## config.mk

```make
export PLATFORM = asap7
export DESIGN_NAME = display_shift_out_flat
export DESIGN_NICKNAME = d
export VERILOG_FILES = /design/src/rtl/display_shift_out_pkg.sv /design/src/rtl/display_shift_out_if.sv /design/src/rtl/display_shift_out_bcd_to_seg.sv /design/src/rtl/display_shift_out.sv /design/src/flat_wrapper.sv
export SDC_FILE = /design/constraint.sdc
export NUM_CORES = 1
export LEC_CHECK = 0
export ABC_CLOCK_PERIOD_IN_PS = 300
export BUFFER_PORTS_ARGS = -buffer_cell BUFx2_ASAP7_75t_R
export CAP_MARGIN = 20
export CORE_UTILIZATION = 60
export CORNER = BC
export DETAILED_ROUTE_END_ITERATION = 12
export PLACE_DENSITY = 0.81
export SETUP_SLACK_MARGIN = 5.0
export SLEW_MARGIN = 20
export SYNTH_ARGS = -nofsm -noshare
export SYNTH_HDL_FRONTEND = slang
export SYNTH_SLANG_ARGS = --single-unit
export TNS_END_PERCENT = 30
```

## constraint.sdc

```tcl
# times in ps, capacitances in fF
create_clock -name clk -period 300 [get_ports clk]
set_input_delay 45 -clock clk [delete_from_list [all_inputs] [get_ports clk]]
set_output_delay 45 -clock clk [all_outputs]
set_load 3 [all_outputs]
```

## src/rtl/display_shift_out_pkg.sv

```systemverilog
// Shared types and constants for the serial 7-segment display driver.
package display_pkg;

  typedef enum logic [1:0] {IDLE, SHIFT, LATCH, DONE} state_e;

  // Segment byte layout {dp,g,f,e,d,c,b,a}, active high
  localparam logic [7:0] SEG_0     = 8'h3F;
  localparam logic [7:0] SEG_1     = 8'h06;
  localparam logic [7:0] SEG_2     = 8'h5B;
  localparam logic [7:0] SEG_3     = 8'h4F;
  localparam logic [7:0] SEG_4     = 8'h66;
  localparam logic [7:0] SEG_5     = 8'h6D;
  localparam logic [7:0] SEG_6     = 8'h7D;
  localparam logic [7:0] SEG_7     = 8'h07;
  localparam logic [7:0] SEG_8     = 8'h7F;
  localparam logic [7:0] SEG_9     = 8'h6F;
  localparam logic [7:0] SEG_DASH  = 8'h40;
  localparam logic [7:0] SEG_BLANK = 8'h00;

  // Minimum 1 so a counter never collapses to zero width
  function automatic int clog2(input int v);
    int r;
    r = 1;
    while ((1 << r) < v) r = r + 1;
    return r;
  endfunction

endpackage

```

## src/rtl/display_shift_out_if.sv

```systemverilog
// Control/data bundle between the result path and the serial display driver.
interface display_shift_out_if #(parameter int NUM_DIGITS = 4);
  logic                      enable;
  logic                      start;
  logic [4*NUM_DIGITS-1:0]   bcd_in;
  logic [NUM_DIGITS-1:0]     dp_in;
  logic                      data_out;
  logic                      sclk_out;
  logic                      latch_out;
  logic                      sending_data;
  logic                      done;

  modport master (
    output enable, start, bcd_in, dp_in,
    input  data_out, sclk_out, latch_out, sending_data, done
  );

  modport slave (
    input  enable, start, bcd_in, dp_in,
    output data_out, sclk_out, latch_out, sending_data, done
  );
endinterface

```

## src/rtl/display_shift_out_bcd_to_seg.sv

```systemverilog
// One BCD nibble plus decimal point to a 7-segment byte; A-F show a dash.
module bcd_to_seg
  import display_pkg::*;
(
  input  logic [3:0] bcd_i,
  input  logic       dp_i,
  output logic [7:0] seg_o
);
  logic [7:0] raw;

  always_comb begin
    raw = SEG_DASH;
    case (bcd_i)
      4'd0: raw = SEG_0;
      4'd1: raw = SEG_1;
      4'd2: raw = SEG_2;
      4'd3: raw = SEG_3;
      4'd4: raw = SEG_4;
      4'd5: raw = SEG_5;
      4'd6: raw = SEG_6;
      4'd7: raw = SEG_7;
      4'd8: raw = SEG_8;
      4'd9: raw = SEG_9;
      default: raw = SEG_DASH;
    endcase
  end

  assign seg_o = raw | {dp_i, 7'b0};
endmodule

```

## src/rtl/display_shift_out.sv

```systemverilog
// Captures a BCD frame and shifts it to a 595-style chain with paced sclk and latch.
// Optional leading-zero blanking: define DISPLAY_LEADING_ZERO_BLANK_EN.
module display_shift_out
  import display_pkg::*;
#(
  parameter int NUM_DIGITS = 4,
  parameter int CLK_DIV    = 2,
  parameter int MSB_FIRST  = 1
) (
  input logic               clk,
  input logic               rst,
  display_shift_out_if.slave bus
);
  localparam int FW = 8 * NUM_DIGITS;
  localparam int BW = clog2(FW);
  localparam int DW = clog2(2 * CLK_DIV);
  localparam logic [BW-1:0] BIT_LAST = BW'(FW - 1);
  localparam logic [DW-1:0] DIV_LAST = DW'(2 * CLK_DIV - 1);
  localparam logic [DW-1:0] DIV_HALF = DW'(CLK_DIV - 1);

  logic [NUM_DIGITS-1:0][7:0] seg_raw, seg;
  logic [NUM_DIGITS-1:0]      blank;
  logic [FW-1:0]              frame;

`ifdef DISPLAY_LEADING_ZERO_BLANK_EN
  logic lz_run;
  always_comb begin
    blank  = '0;
    lz_run = 1'b1;
    for (int d = NUM_DIGITS - 1; d > 0; d--) begin
      lz_run   = lz_run & (bus.bcd_in[4*d +: 4] == 4'd0);
      blank[d] = lz_run;
    end
  end
`else
  assign blank = '0;
`endif

  // frame[FW-1] is the first bit on the wire
  for (genvar d = 0; d < NUM_DIGITS; d++) begin : g_dig
    bcd_to_seg u_seg (
      .bcd_i (bus.bcd_in[4*d +: 4]),
      .dp_i  (bus.dp_in[d]),
      .seg_o (seg_raw[d])
    );
    assign seg[d] = blank[d] ? {bus.dp_in[d], 7'b0} : seg_raw[d];
    for (genvar b = 0; b < 8; b++) begin : g_bit
      assign frame[8*d + b] = (MSB_FIRST != 0) ? seg[d][b] : seg[d][7-b];
    end
  end

  state_e        state_q;
  logic [BW-1:0] bit_q;
  logic [DW-1:0] div_q;
  logic [FW-1:0] sh_q;
  logic          sclk_q, latch_q, send_q, done_q;

  always_ff @(posedge clk) begin
    if (rst) begin
      state_q <= IDLE;
      bit_q   <= '0;
      div_q   <= '0;
      sh_q    <= '0;
      sclk_q  <= 1'b0;
      latch_q <= 1'b0;
      send_q  <= 1'b0;
      done_q  <= 1'b0;
    end else begin
      case (state_q)
        IDLE: if (bus.start && bus.enable) begin
          state_q <= SHIFT;
          sh_q    <= frame;
          bit_q   <= '0;
          div_q   <= '0;
          sclk_q  <= 1'b0;
          send_q  <= 1'b1;
        end
        SHIFT: if (bus.enable) begin
          if (div_q == DIV_LAST) begin
            div_q  <= '0;
            sclk_q <= 1'b0;
            if (bit_q == BIT_LAST) begin
              state_q <= LATCH;
              bit_q   <= '0;
              sh_q    <= '0;
              latch_q <= 1'b1;
            end else begin
              bit_q <= bit_q + BW'(1);
              sh_q  <= {sh_q[FW-2:0], 1'b0};
            end
          end else begin
            div_q <= div_q + DW'(1);
            if (div_q == DIV_HALF) sclk_q <= 1'b1;
          end
        end
        LATCH: if (bus.enable) begin
          if (div_q == DIV_HALF) begin
            state_q <= DONE;
            div_q   <= '0;
            latch_q <= 1'b0;
            send_q  <= 1'b0;
            done_q  <= 1'b1;
          end else begin
            div_q <= div_q + DW'(1);
          end
        end
        // done is a fixed one-cycle pulse, independent of enable
        DONE: begin
          state_q <= IDLE;
          done_q  <= 1'b0;
        end
        default: state_q <= IDLE;
      endcase
    end
  end

  assign bus.data_out     = sh_q[FW-1];
  assign bus.sclk_out     = sclk_q;
  assign bus.latch_out    = latch_q;
  assign bus.sending_data = send_q;
  assign bus.done         = done_q;
endmodule

```

## src/flat_wrapper.sv

```systemverilog
// flat-port wrapper written by rule: the top's interface ports become plain ports
module display_shift_out_flat import display_pkg::*;
#(
  parameter int NUM_DIGITS = 4,
  parameter int CLK_DIV    = 2,
  parameter int MSB_FIRST  = 1
)
  (clk, rst, bus_enable, bus_start, bus_bcd_in, bus_dp_in, bus_data_out, bus_sclk_out, bus_latch_out, bus_sending_data, bus_done);
  display_shift_out_if #(.NUM_DIGITS(NUM_DIGITS)) bus_i ();
  input logic clk;
  input logic rst;
  input wire logic [$bits(bus_i.enable)-1:0] bus_enable;
  input wire logic [$bits(bus_i.start)-1:0] bus_start;
  input wire logic [$bits(bus_i.bcd_in)-1:0] bus_bcd_in;
  input wire logic [$bits(bus_i.dp_in)-1:0] bus_dp_in;
  output wire logic [$bits(bus_i.data_out)-1:0] bus_data_out;
  output wire logic [$bits(bus_i.sclk_out)-1:0] bus_sclk_out;
  output wire logic [$bits(bus_i.latch_out)-1:0] bus_latch_out;
  output wire logic [$bits(bus_i.sending_data)-1:0] bus_sending_data;
  output wire logic [$bits(bus_i.done)-1:0] bus_done;
  assign bus_i.enable = bus_enable;
  assign bus_i.start = bus_start;
  assign bus_i.bcd_in = bus_bcd_in;
  assign bus_i.dp_in = bus_dp_in;
  assign bus_data_out = bus_i.data_out;
  assign bus_sclk_out = bus_i.sclk_out;
  assign bus_latch_out = bus_i.latch_out;
  assign bus_sending_data = bus_i.sending_data;
  assign bus_done = bus_i.done;
  display_shift_out #(.NUM_DIGITS(NUM_DIGITS), .CLK_DIV(CLK_DIV), .MSB_FIRST(MSB_FIRST)) u_core (.clk(clk), .rst(rst), .bus(bus_i));
endmodule
```

---- Word-level counts from Yosys, hierarchy flattened ----
Memories as Yosys holds them, arrays and structs flattened.
Index checks and enable logic that the tools add are counted.
operators by class
  $add $sub $neg .......................... 2
  equality and inequality tests ........... 13
  mux-type cells .......................... 38
  bitwise logic cells ..................... 4
  reduce and logical (&&, ||, !) cells .... 14
operator list
  kind                                                                      number
  32-bit two-way mux                                                        4
  32-bit case mux with 2 select lines                                       1
  8-bit OR                                                                  4
  2-bit two-way mux                                                         11
  5-bit two-way mux                                                         4
  4-bit AND reduction                                                       4
  6-bit AND reduction                                                       2
  1-bit two-way mux                                                         11
  5-bit case mux with 2 select lines                                        1
  2-bit by 1-bit inequality test with 1-bit output (second input constant)  4
  1-bit case mux with 2 select lines                                        4
  2-bit case mux with 4 select lines                                        1
  2-bit nonzero test                                                        4
  2-bit equality test (second input constant)                               3
  2-bit case mux with 3 select lines                                        1
  5-bit by 1-bit adder with 5-bit output (second input constant)            1
  5-bit equality test (second input constant)                               1
  2-bit by 1-bit equality test with 1-bit output (second input constant)    2
  2-bit inequality test (second input constant)                             2
  3-bit by 1-bit inequality test with 1-bit output (second input constant)  1
  3-bit AND reduction                                                       1
  3-bit nonzero test                                                        1
  2-bit by 1-bit adder with 2-bit output (second input constant)            1
  2-bit zero test                                                           1
  1-bit logical AND                                                         1
word-level totals
  register bits ........................... 45
  memory bits (read-only) ................. 448
  bits of input ports ..................... 24
  output and inout bits ................... 5
  word-level logic and storage cells ...... 83
  memories ................................ 4
memory list
  memory           words  bits a word  rd ports  clocked after memory_dff  write ports  RTL line                            source
  (no name shown)  16     7            1         0                         0            display_shift_out_bcd_to_seg.sv:13  case (bcd_i)
  (no name shown)  16     7            1         0                         0            display_shift_out_bcd_to_seg.sv:13
  (no name shown)  16     7            1         0                         0            display_shift_out_bcd_to_seg.sv:13
  (no name shown)  16     7            1         0                         0            display_shift_out_bcd_to_seg.sv:13

---- Longest topological paths before layout ----
Gate-level depths: netlist of the first run.
  depth in word-level cells ............... 5
  gate-level depth with buffers ........... 7
  mapped depth without buffers ............ 5

---- Cells and area by module ----
A second synthesis of the first run with hierarchy kept.
unflattened totals
  cell total of the unflattened synthesis .. 413
  area, all modules ....................... 47.108 sq um
by module, submodules not included
  module                                   instances  cells each  area an instance (sq um)  seq. area each (sq um)
  display_shift_out                        1          308         36.115                    13.122
  bcd_to_seg at u_core.g_dig[0].u_seg ...  2          26          2.872                     0.000
  bcd_to_seg at u_core.g_dig[2].u_seg      1          28          2.843                     0.000
  bcd_to_seg at u_core.g_dig[1].u_seg      1          25          2.406                     0.000

---- Least setup slack after synthesis of the first run ----
OpenSTA, ideal clock, no wires.
  path kind ............................... register to register
  from .................................... register u_core.div_q[0]
  to ...................................... register u_core.sh_q[21]
  setup time .............................. 15.4 ps
  arrival time ............................ 177.6 ps
  data required time ...................... 284.6 ps
  path slack .............................. 107.1 ps
  cell stages (with the launch flop) ...... 8
  path buffers ............................ 2
  period minus slack after synthesis ...... 192.9 ps
  cells stage by stage .................... DFFHQNx1 OR3x1 AO21x1 BUFx6f OR2x6 BUFx6f OA222x2 NOR2x2
between the ends
  longest elaborated chain between the ends .. 3
RTL lines
  element                                                            RTL line                  source
  start: declaration                                                 display_shift_out.sv:54   logic [DW-1:0] div_q;
  start signal: assignment                                           display_shift_out.sv:92   div_q <= div_q + DW'(1);
  start signal: assignment                                           display_shift_out.sv:104  div_q <= div_q + DW'(1);
  2-bit equality test                                                display_shift_out.sv:79   if (div_q == DIV_LAST) begin
  2-bit by 1-bit inequality test with 1-bit output (no source line)  -
  4-bit AND reduction (no source line)                               -
  end signal: assignment                                             display_shift_out.sv:72   sh_q <= frame;
  end signal: assignment                                             display_shift_out.sv:89   sh_q <= {sh_q[FW-2:0], 1'b0};
  end: declaration                                                   display_shift_out.sv:55   logic [FW-1:0] sh_q;
Every way passes these cells.
A chain may end at the register's enable or synchronous reset.

---- Worst setup path after layout of the first run ----
  from .................................... register u_core.div_q[0]
  to ...................................... register u_core.bit_q[4]
between the ends
  longest elaborated chain between the ends .. 3
RTL lines
  element                                                            RTL line                 source
  2-bit equality test                                                display_shift_out.sv:79
  2-bit by 1-bit inequality test with 1-bit output (no source line)  -
  4-bit AND reduction (no source line)                               -
  end signal: assignment                                             display_shift_out.sv:88  bit_q <= bit_q + BW'(1);
  end: declaration                                                   display_shift_out.sv:53  logic [BW-1:0] bit_q;
Every way passes these cells.

==> results of run 1 <==
-- stage by stage --
| step | power, µW | hold slack (ps) | area (µm²) | worst slack [ps] | utilization (%) |
|---|---|---|---|---|---|
| global placement | 379 | 39.4 | 43.8 | 86.1 | 65.5 |
| detailed placement | 380 | 39.2 | 43.8 | 84.0 | 65.5 |
| CTS | 492 | 26.8 | 44.5 | 84.3 | 66.5 |
| finish | 492 | 26.2 | 44.5 | 81.8 | 66.5 |
| floorplan | 365 | 38.2 | 41.6 | 107 | - |
| global route | 504 | 25.5 | 44.5 | 78.9 | 66.5 |
-- registers in the layout, summed over array words and instances (netlist names) --
signal	count
u_core.sh_q	32
u_core.div_q	2
u_core.bus.sclk_out	1
u_core.bus.sending_data	1
u_core.bus.done	1
u_core.bit_q	5
u_core.bus.latch_out	1
u_core.state_q	2
-- worst max-delay path, cell delays in order, from the launching register on --
cell	delay, ps
DFFHQNx1	56
OR3x1	30
AO21x1	42
BUFx3	30
OR5x1	36
AOI21x1	10
-- layout make-up --
| cell class | count | area (µm²) | area share (%) |
|---|---|---|---|
| Timing Repair Buffer | 35 | 2.71 | 6.10 |
| Multi-Input combinational cell | 226 | 24.6 | 55.2 |
| Sequential cell | 45 | 13.1 | 29.5 |
| Clock buffer | 6 | 0.598 | 1.34 |
| Tap cell | 60 | 1.75 | 3.93 |
| Inverter | 37 | 1.66 | 3.74 |
| Clock inverter | 1 | 0.0729 | 0.164 |
-- power groups by stage --
stage	registers (µW)	logic [µW]	clock network (µW)
floorplan	259	107	0
global placement	260	119	0
detailed placement	260	120	0
CTS	252	120	120
global route	252	126	126
finish	252	120	120
-- final timing paths --
check                                    start                            to  slack (ps)  cells past startpoint
setup / recovery  u_core.div_q[0]$_SDFFE_PP0P_  u_core.bit_q[4]$_SDFFE_PP0P_          82                      5
hold / removal                    bus_dp_in[3]  u_core.sh_q[31]$_SDFFE_PP0P_          26                      4
hold reg to reg    u_core.sh_q[3]$_SDFFE_PP0P_   u_core.sh_q[3]$_SDFFE_PP0P_          41                      1
setup reg to reg  u_core.div_q[0]$_SDFFE_PP0P_  u_core.bit_q[4]$_SDFFE_PP0P_          82                      5
-- placed cells by master, fill, tap and decap left out, types with 2 or more instances in the layout --
cell	instances
OAI21x1	4
AOI211x1	15
AO21x1	33
XOR2x2	2
DFFHQNx1	45
INVx1	36
OAI22x1	5
OR4x1	9
BUFx2	33
NOR2x1	14
AND4x1	3
NAND2x1	13
BUFx3	6
OA22x2	3
AOI221x1	2
OA211x2	22
OR2x2	6
OR5x1	2
OA222x2	4
AND2x2	13
OA21x2	29
OR3x1	15
AOI21x1	7
NAND3x1	2
AND3x1	14
-- layer usage --
| layer | part of all wire [%] | routed length, µm |
|---|---|---|
| M7 | 0 | 0 |
| M6 | 0 | 0 |
| M5 | 3.3 | 23 |
| M4 | 6.7 | 47 |
| M3 | 51 | 359 |
| M2 | 39 | 275 |
-- kinds of logic after synthesis --
kind of cell	after synthesis	share of synthesized area, %
and+or+nand+nor	94	21.2
DFF	45	31.5
AOI/OAI and AO/OA	128	36.4
xor gates and xnor gates	3	1.16
adders and majority gates	1	0.315
buffers and inverters	64	9.39
==> impl_metrics.ini, run 1 <==
[routing]
first_iter_violations = 31
firstDrtPassIters = 3
viasPerCell = 7.49
drc = 0
routedWlPerCell_um = 1.72
antenna_left = 0
vias = 3069
wirelength_um = 705

[yosys]
synth_area_um2 = 41.6
synth_fp_nets = 359
synth_ff_type = DFFHQNx1
ys_seq_area_share_pct = 31.5
synth_area_per_cell_um2 = 0.124
synth-async-reset-ratio_pct = 0
yosys_warnings = 1
yosysMostFrequentCell = DFFHQNx1
yosys.area.top_type = DFFHQNx1
synth_cell_types = 37
synth_top_area_share_pct = 31.5
synthCells = 335
synth_common_cells = DFFHQNx1 (45), INVx1 (36), AO21x1 (33)
synthTopCellsByArea = DFFHQNx1 (32%), OA21x2 (7.1%), AO21x1 (6.9%)
ys_ff_latch = 45

[pwr]
comb_power_share_pct = 24.5
p_per_area_nw_per_um2 = 11100
p_int_uw = 348
leakage_uw = 0.0263
p_sw_share_pct = 29.3
clkPwrFrac_pct = 24.3
p_seq_share_pct = 51.2
max-vdd-ir-drop_mv = 3.51
switchingPower_uw = 144

[worst_setup_path]
startpoint_type = flip-flop
path_max_fanout = 11
cp_data_required_time_ps = 328
end_kind = flip-flop
critical_path_class = reg2reg
arrival_ps = 247

[cts]
cts_resized = 0
cts_sinks = 45
postCtsSetupRepairBufs = 0
cts_tree = done
clkTransAtPathRegs_ps = 30
cts_buffer_depth = 2
cts_buffers = 5
clk_latency_ps = 40
ctsHoldBuffers = 0
htreeDepth = 2
root_buffer = BUFx2

[global_routing]
grt_most_used_layer = M2
grt_pass1_vias = 2819
grt_overflow_total = 0
grt_util_all_layers_pct = 8.17
grtUsagem4_pct = 1.72
grt_pass1_wl_um = 1190
grt_max_degree = 25
m3_usage_pct = 16.6
grt_use_m2_pct = 18.8

[timing]
fin_crit_ps = 218
slew_headroom_pct = 72.8
hold_viol_final = 0
fin_tns_setup_ps = 0
rsz0062_at_grt = no
finalSetupViolations = 0
fin_skew_ps = 4.34
maxSlewViolCount = 0
finalCritPeriodShare_pct = 72.7
fmax_mhz = 4580
tightestPinTransition_ps = 87.0

[place]
portBuffers = 28
dp.cells = 403
place_hpwl_um = 523
gp_congestion = 0.545

[floorplanning]
core_um2 = 66.9
ios = 29
die_width_um = 10.3
rows = 30
initial_utilization_pct = 62.2
die_y_um = 10.3
dieArea_um2 = 107

[layout]
stdcell_count = 410
diodes = 0
area_delta_synth_final_pct = 6.94
layout.nets = 374
n_fill_cell = 358
drive_gt1_share_pct = 36.9

[status]
outcome = finished, final reports clean

[min_path]
min_path_type = in2reg

[job]
maxCapViolCount = 0
No activity file was read; power rests on OpenSTA's default activity.
==> inputs of run 2 (changes only) <==
--- a/config.mk
+++ b/config.mk
@@ -5,13 +5,13 @@
 export SDC_FILE = /design/constraint.sdc
 export NUM_CORES = 1
 export LEC_CHECK = 0
-export ABC_CLOCK_PERIOD_IN_PS = 300
+export ABC_CLOCK_PERIOD_IN_PS = 175
 export BUFFER_PORTS_ARGS = -buffer_cell BUFx2_ASAP7_75t_R
 export CAP_MARGIN = 20
-export CORE_UTILIZATION = 60
+export CORE_UTILIZATION = 54
 export CORNER = BC
 export DETAILED_ROUTE_END_ITERATION = 12
-export PLACE_DENSITY = 0.81
+export PLACE_DENSITY = 0.77
 export SETUP_SLACK_MARGIN = 5.0
 export SLEW_MARGIN = 20
 export SYNTH_ARGS = -nofsm -noshare
==> constraint.sdc (replaced) <==
# times in ps, capacitances in fF
create_clock -name clk -period 175 [get_ports clk]
set_input_delay 26.25 -clock clk [delete_from_list [all_inputs] [get_ports clk]]
set_output_delay 26.25 -clock clk [all_outputs]
set_load 3 [all_outputs]
==> run 2 against run 1 <==
  * Sequential share of layout area is 2.2 points lower
  * Cell count is 9.5% higher
  * Critical path depth is 1 higher
  * Largest cell class unchanged
  * Via count is 5.5% higher
  * Register-to-register slack worse by 79 ps
  * Combinational power is 96% higher
  * Sequential cell count stayed put
  * Largest power group unchanged
  * Critical path type unchanged
==> impl_metrics.ini, run 2 (synthesis results as in run 1) <==
[status]
outcome = finished, final reports clean

[timing]
tightestPinTransition_ps = 63.3
fin_skew_ps = 4.19
rsz0062_at_grt = yes
fmax_mhz = 5820
finalSetupViolations = 0
finalCritPeriodShare_pct = 98.3
slew_headroom_pct = 80.2
worst_hold_slack_ps = 3.92
fin_crit_ps = 172
maxSlewViolCount = 0
fin_tns_setup_ps = 0
hold_viol_final = 0

[global_routing]
grt_overflow_total = 0
grt_max_degree = 22
grt_pass1_wl_um = 1300
grt_util_all_layers_pct = 8.63
grt_pass1_vias = 2985

[worst_setup_path]
crit_path_max_incr_delay_ps = 48
startpoint_type = flip-flop
r2r_cells = 6
critical_path_class = reg2reg
r2r-start = u_core.state_q[0]$_SDFFE_PP0P_
r2r_slack_ps = 3
crit_path_frequent_cell = OA21x2
crit_chain = BUFx3, AND4x2, OA21x2, OA211x2, AO21x1, OA21x2
r2r_end = u_core.sh_q[5]$_SDFFE_PP0P_
arrival_ps = 206
cp_data_required_time_ps = 209
path_max_fanout = 3
end_kind = flip-flop
crit_slowest_cell = DFFHQNx1

[place]
place_hpwl_um = 582
dp.cells = 432
placed_cell_area_um2 = 46.3
portBuffers = 28
gp_congestion = 0.536

[min_path]
hold_depth = 3
min_path_type = in2reg
holdPathEnd = u_core.bit_q[2]$_SDFFE_PP0P_
hp-start = rst

[layout]
final_cell_mix = DFFHQNx1 (43), INVx1 (36), BUFx2 (34), AO21x1 (32), BUFx3 (31)
largest_register_ffs = 32
diodes = 0
top_register = u_core.sh_q
layout.nets = 408
stdcell_count = 449
n_fill_cell = 397
area_delta_synth_final_pct = 15.7
drive_gt1_share_pct = 44.2
layout_commonest_cell = DFFHQNx1
final_area_um2 = 48.1
largestRegisters = u_core.sh_q x32, u_core.bit_q x5

[floorplanning]
core_um2 = 75.6
ios = 29
dieArea_um2 = 116
initial_utilization_pct = 55.0
die_width_um = 10.8
rows = 32
die_y_um = 10.8

[routing]
routedWlPerCell_um = 1.78
wl_m4_um = 65
wl_m2_um = 297
vias = 3238
wl_m3_um = 411
wirelength_um = 799
viasPerCell = 7.21
firstDrtPassIters = 4
antenna_left = 0
first_iter_violations = 66
drc = 0

[pwr]
p_per_area_nw_per_um2 = 17900
max-vdd-ir-drop_mv = 5.27
leakage_uw = 0.0310
total_power_uw = 861

[cts]
clk_latency_ps = 42
clkTransAtPathRegs_ps = 34
cts_buffers = 5
cts_buffer_depth = 2
htreeDepth = 2
root_buffer = BUFx2
cts_tree = done
cts_sinks = 45

[job]
maxCapViolCount = 0
run 2: cell types whose count changed in the layout (fill, tap and decap cells not counted), sizes merged:
| cell | previous run | this run |
|---|---|---|
| AND2 | 14 | 16 |
| BUF | 41 | 72 |
| INV | 38 | 40 |
run 2: worst max path at each step:
stage	start	end	slack, ps	cells past startpoint
2_1_floorplan	u_core.div_q[0]$_SDFFE_PP0P_	u_core.sh_q[21]$_SDFFE_PP0P_	-16	7
3_3_place_gp	u_core.state_q[0]$_SDFFE_PP0P_	u_core.bit_q[2]$_SDFFE_PP0P_	2	6
3_5_place_dp	u_core.state_q[0]$_SDFFE_PP0P_	u_core.bit_q[2]$_SDFFE_PP0P_	-0.1	6
4_1_cts	u_core.state_q[0]$_SDFFE_PP0P_	u_core.sh_q[5]$_SDFFE_PP0P_	0.9	6
5_1_grt	u_core.state_q[0]$_SDFFE_PP0P_	u_core.state_q[0]$_SDFFE_PP0P_	-0.3	6
6_report	u_core.state_q[0]$_SDFFE_PP0P_	u_core.sh_q[5]$_SDFFE_PP0P_	3	6
run 2: where the power goes:
| part | internal (µW) | leakage [µW] | switching [µW] | total, µW |
|---|---|---|---|---|
| Combinational | 120 | 0.0231 | 115 | 235 |
| Clock | 51.9 | 0.000413 | 143 | 195 |
| Sequential | 416 | 0.00743 | 14.9 | 431 |
| Total | 588 | 0.0310 | 272 | 861 |
run 2: per-layer routing:
metal	global-route usage (%)	part of all wire [%]	vias up
M7	0	0	-
M6	0	0	0
M5	2.33	3.0	0
M4	2.10	8.1	31
M3	17.9	51	161
M2	19.5	37	1745
M1	-	-	1301
run 2: area by class of cell:
cell class	instances	area [µm²]	area share [%]
Tap cell	64	1.87	3.88
Clock inverter	3	0.262	0.545
Timing Repair Buffer	67	5.85	12.1
Inverter	37	1.66	3.45
Sequential cell	45	13.2	27.3
Multi-Input combinational cell	228	25.0	51.9
Clock buffer	5	0.365	0.757
run 2: repair_timing:
| action | CTS | global route |
|---|---|---|
| endpoints found under the setup margin | 21 | 30 |
| resized for setup | 4 | 3 |
| pin swaps | 5 | 1 |
| gates cloned | 2 | 0 |
| hold buffers | 1 | 0 |
| setup buffers | 1 | 5 |
| endpoints found under the hold margin | 1 | 0 |
run 2: per-stage QoR:
stage               util (%)  setup slack [ps]
floorplan                  -             -16.0
global placement        61.3              2.40
detailed placement      61.3            -0.121
CTS                     62.9             0.860
global route            63.7            -0.251
finish                  63.7              3.06
run 2: worst max-delay path: cells and delay by family, from the launching register on:
| kind | cells | cell delay (ps) |
|---|---|---|
| flip-flops | 1 | 48 |
| buffers and inverters | 1 | 20 |
| AO/OA/AOI/OAI | 4 | 66 |
| AND/OR/NAND/NOR | 1 | 30 |
==> inputs of run 3 (changes only) <==
--- a/config.mk
+++ b/config.mk
@@ -8,10 +8,11 @@
 export ABC_CLOCK_PERIOD_IN_PS = 175
 export BUFFER_PORTS_ARGS = -buffer_cell BUFx2_ASAP7_75t_R
 export CAP_MARGIN = 20
-export CORE_UTILIZATION = 54
+export CORE_UTILIZATION = 50
 export CORNER = BC
+export CTS_CLUSTER_DIAMETER = 10
 export DETAILED_ROUTE_END_ITERATION = 12
-export PLACE_DENSITY = 0.77
+export PLACE_DENSITY = 0.72
 export SETUP_SLACK_MARGIN = 5.0
 export SLEW_MARGIN = 20
 export SYNTH_ARGS = -nofsm -noshare
==> run 3 against run 2 <==
  * The run now ends with negative setup slack unresolved
  * Critical path depth unchanged
  * Core utilization fell by 4.2 points
  * Combinational power about the same
  * Clock-buffer cell count is 1 higher
  * Clock power grew 36%
  * Register-to-register slack worse by 4 ps
  * Critical endpoint is now u_core.bit_q[2]$_SDFFE_PP0P_
  * Largest cell class unchanged
  * Highest routed layer unchanged
==> impl_metrics.ini, run 3 (synthesis results as in run 1) <==
[cts]
cts_sinks = 45
htreeDepth = 2
root_buffer = BUFx2
clk_latency_ps = 43
cts_buffer_depth = 2
clkTransAtPathRegs_ps = 34
cts_tree = done
cts_buffers = 5

[min_path]
hp-start = bus_dp_in[3]
holdPathEnd = u_core.sh_q[31]$_SDFFE_PP0P_
hold_depth = 4
min_path_type = in2reg

[routing]
drc = 0
wirelength_um = 769
firstDrtPassIters = 4
wl_m2_um = 308
wl_m4_um = 50
antenna_left = 0
viasPerCell = 7.12
vias = 3170
wl_m3_um = 388
routedWlPerCell_um = 1.73
first_iter_violations = 87

[worst_setup_path]
startpoint_type = flip-flop
r2r-start = u_core.state_q[0]$_SDFFE_PP0P_
r2r_end = u_core.bit_q[2]$_SDFFE_PP0P_
cp_top_family = simple AND/OR/NAND/NOR gates
r2r_cells = 6
critical_path_class = reg2reg
cp_data_required_time_ps = 205
crit_chain = OR3x1, AO21x2, BUFx6f, OR4x1, AO21x1, AOI21x1
crit_path_max_incr_delay_ps = 49
r2r_slack_ps = -1
crit_slowest_cell = DFFHQNx1
cp-startpoint = u_core.state_q[0]$_SDFFE_PP0P_
arrival_ps = 206
path_max_fanout = 4
path_buf_inv = 1
end_kind = flip-flop

[global_routing]
grt_max_degree = 27
grt_util_all_layers_pct = 7.88
grt_overflow_total = 0
grt_pass1_vias = 2989
grt_pass1_wl_um = 1300

[timing]
worst_hold_slack_ps = 5.86
fin_crit_ps = 176
hold_viol_final = 0
rsz0062_at_grt = yes
slew_headroom_pct = 73.3
tightestPinTransition_ps = 85.6
fin_skew_ps = 4.59
fin_ws_ps = -1.44
fin_tns_setup_ps = -5.77
maxSlewViolCount = 0
finalCritPeriodShare_pct = 101
fmax_mhz = 5670
finalSetupViolations = 6

[job]
maxCapViolCount = 0

[layout]
top_register = u_core.sh_q
layout_commonest_cell = DFFHQNx1
layout.nets = 402
final_cell_mix = DFFHQNx1 (43), INVx1 (36), BUFx2 (34), AO21x1 (32), OA21x2 (29)
area_delta_synth_final_pct = 15.6
diodes = 0
stdcell_count = 445
drive_gt1_share_pct = 42.7
largest_register_ffs = 32
largestRegisters = u_core.sh_q x32, u_core.bit_q x5

[place]
portBuffers = 28
dp.cells = 432
place_hpwl_um = 543
gp_congestion = 0.534

[floorplanning]
rows = 33
initial_utilization_pct = 51.5
ios = 29
dieArea_um2 = 124
die_y_um = 11.1
core_um2 = 80.8
die_width_um = 11.1

[pwr]
leakage_uw = 0.0309
max-vdd-ir-drop_mv = 6.36
p_per_area_nw_per_um2 = 19400

[status]
outcome = finished, violations left
violations = negative setup slack
## run 3: how the worst max path moves through the flow
stage / endpoint / slack [ps] / cells past startpoint
5_1_grt: u_core.bit_q[2]$_SDFFE_PP0P_ / -6 / 6
6_report: u_core.bit_q[2]$_SDFFE_PP0P_ / -1 / 6
2_1_floorplan: u_core.sh_q[21]$_SDFFE_PP0P_ / -16 / 7
3_3_place_gp: u_core.bit_q[2]$_SDFFE_PP0P_ / 1 / 6
3_5_place_dp: u_core.bit_q[2]$_SDFFE_PP0P_ / 0.4 / 6
4_1_cts: u_core.bit_q[2]$_SDFFE_PP0P_ / -0.7 / 6
## run 3: final cells by class
| type | count | area [µm²] |
|---|---|---|
| fillers | 451 | 32.7 |
| flip-flops and latches | 45 | 13.2 |
| repair buffers | 62 | 5.53 |
| well taps | 66 | 1.92 |
| multi-input cells | 227 | 24.9 |
| clock inverters | 2 | 0.175 |
| inverters | 37 | 1.66 |
| clock buffers | 6 | 0.802 |
## run 3: where the power goes
part / switching [µW] / internal (µW) / leakage [µW] / total (µW)
sequential: 14.6 / 416 / 0.00743 / 431
combinational: 114 / 121 / 0.0226 / 235
clock: 142 / 124 / 0.000805 / 266
## run 3: what timing repair did
item                                   in CTS  in global routing
hold buffers                                1                  0
endpoints found under the hold margin       3                  0
pin swaps                                   9                  8
gates cloned                                1                  0
setup endpoints to repair                  29                 34
setup buffers                               2                  1
gates resized for setup                     4                  1
## run 3: worst register-to-register path, stage by stage, from the launching register on
cell and delay (ps):
DFFHQNx1 49, OR3x1 27, AO21x2 23, BUFx6f 15
OR4x1 25, AO21x1 17, AOI21x1 8
## run 3: metal layers
metal | global-route usage, % | part of all wire [%] | up-vias
M7 | 0 | 0 | -
M6 | 0 | 0 | 0
M5 | 2.14 | 2.7 | 0
M4 | 1.96 | 6.5 | 24
M3 | 15.8 | 50 | 134
M2 | 18.3 | 40 | 1724
M1 | - | - | 1288
## run 3: stage by stage
step           total power (µW)  instance area (µm²)  worst slack [ps]  utilization (%)
4_1_cts                     931                 47.9            -0.730             59.3
3_5_place_dp                671                 46.4             0.439             57.4
6_report                    931                 48.1             -1.44             59.5
2_1_floorplan               628                 41.7             -16.0                -
3_3_place_gp                669                 46.4              1.11             57.4
5_1_grt                     956                 48.1             -5.64             59.5
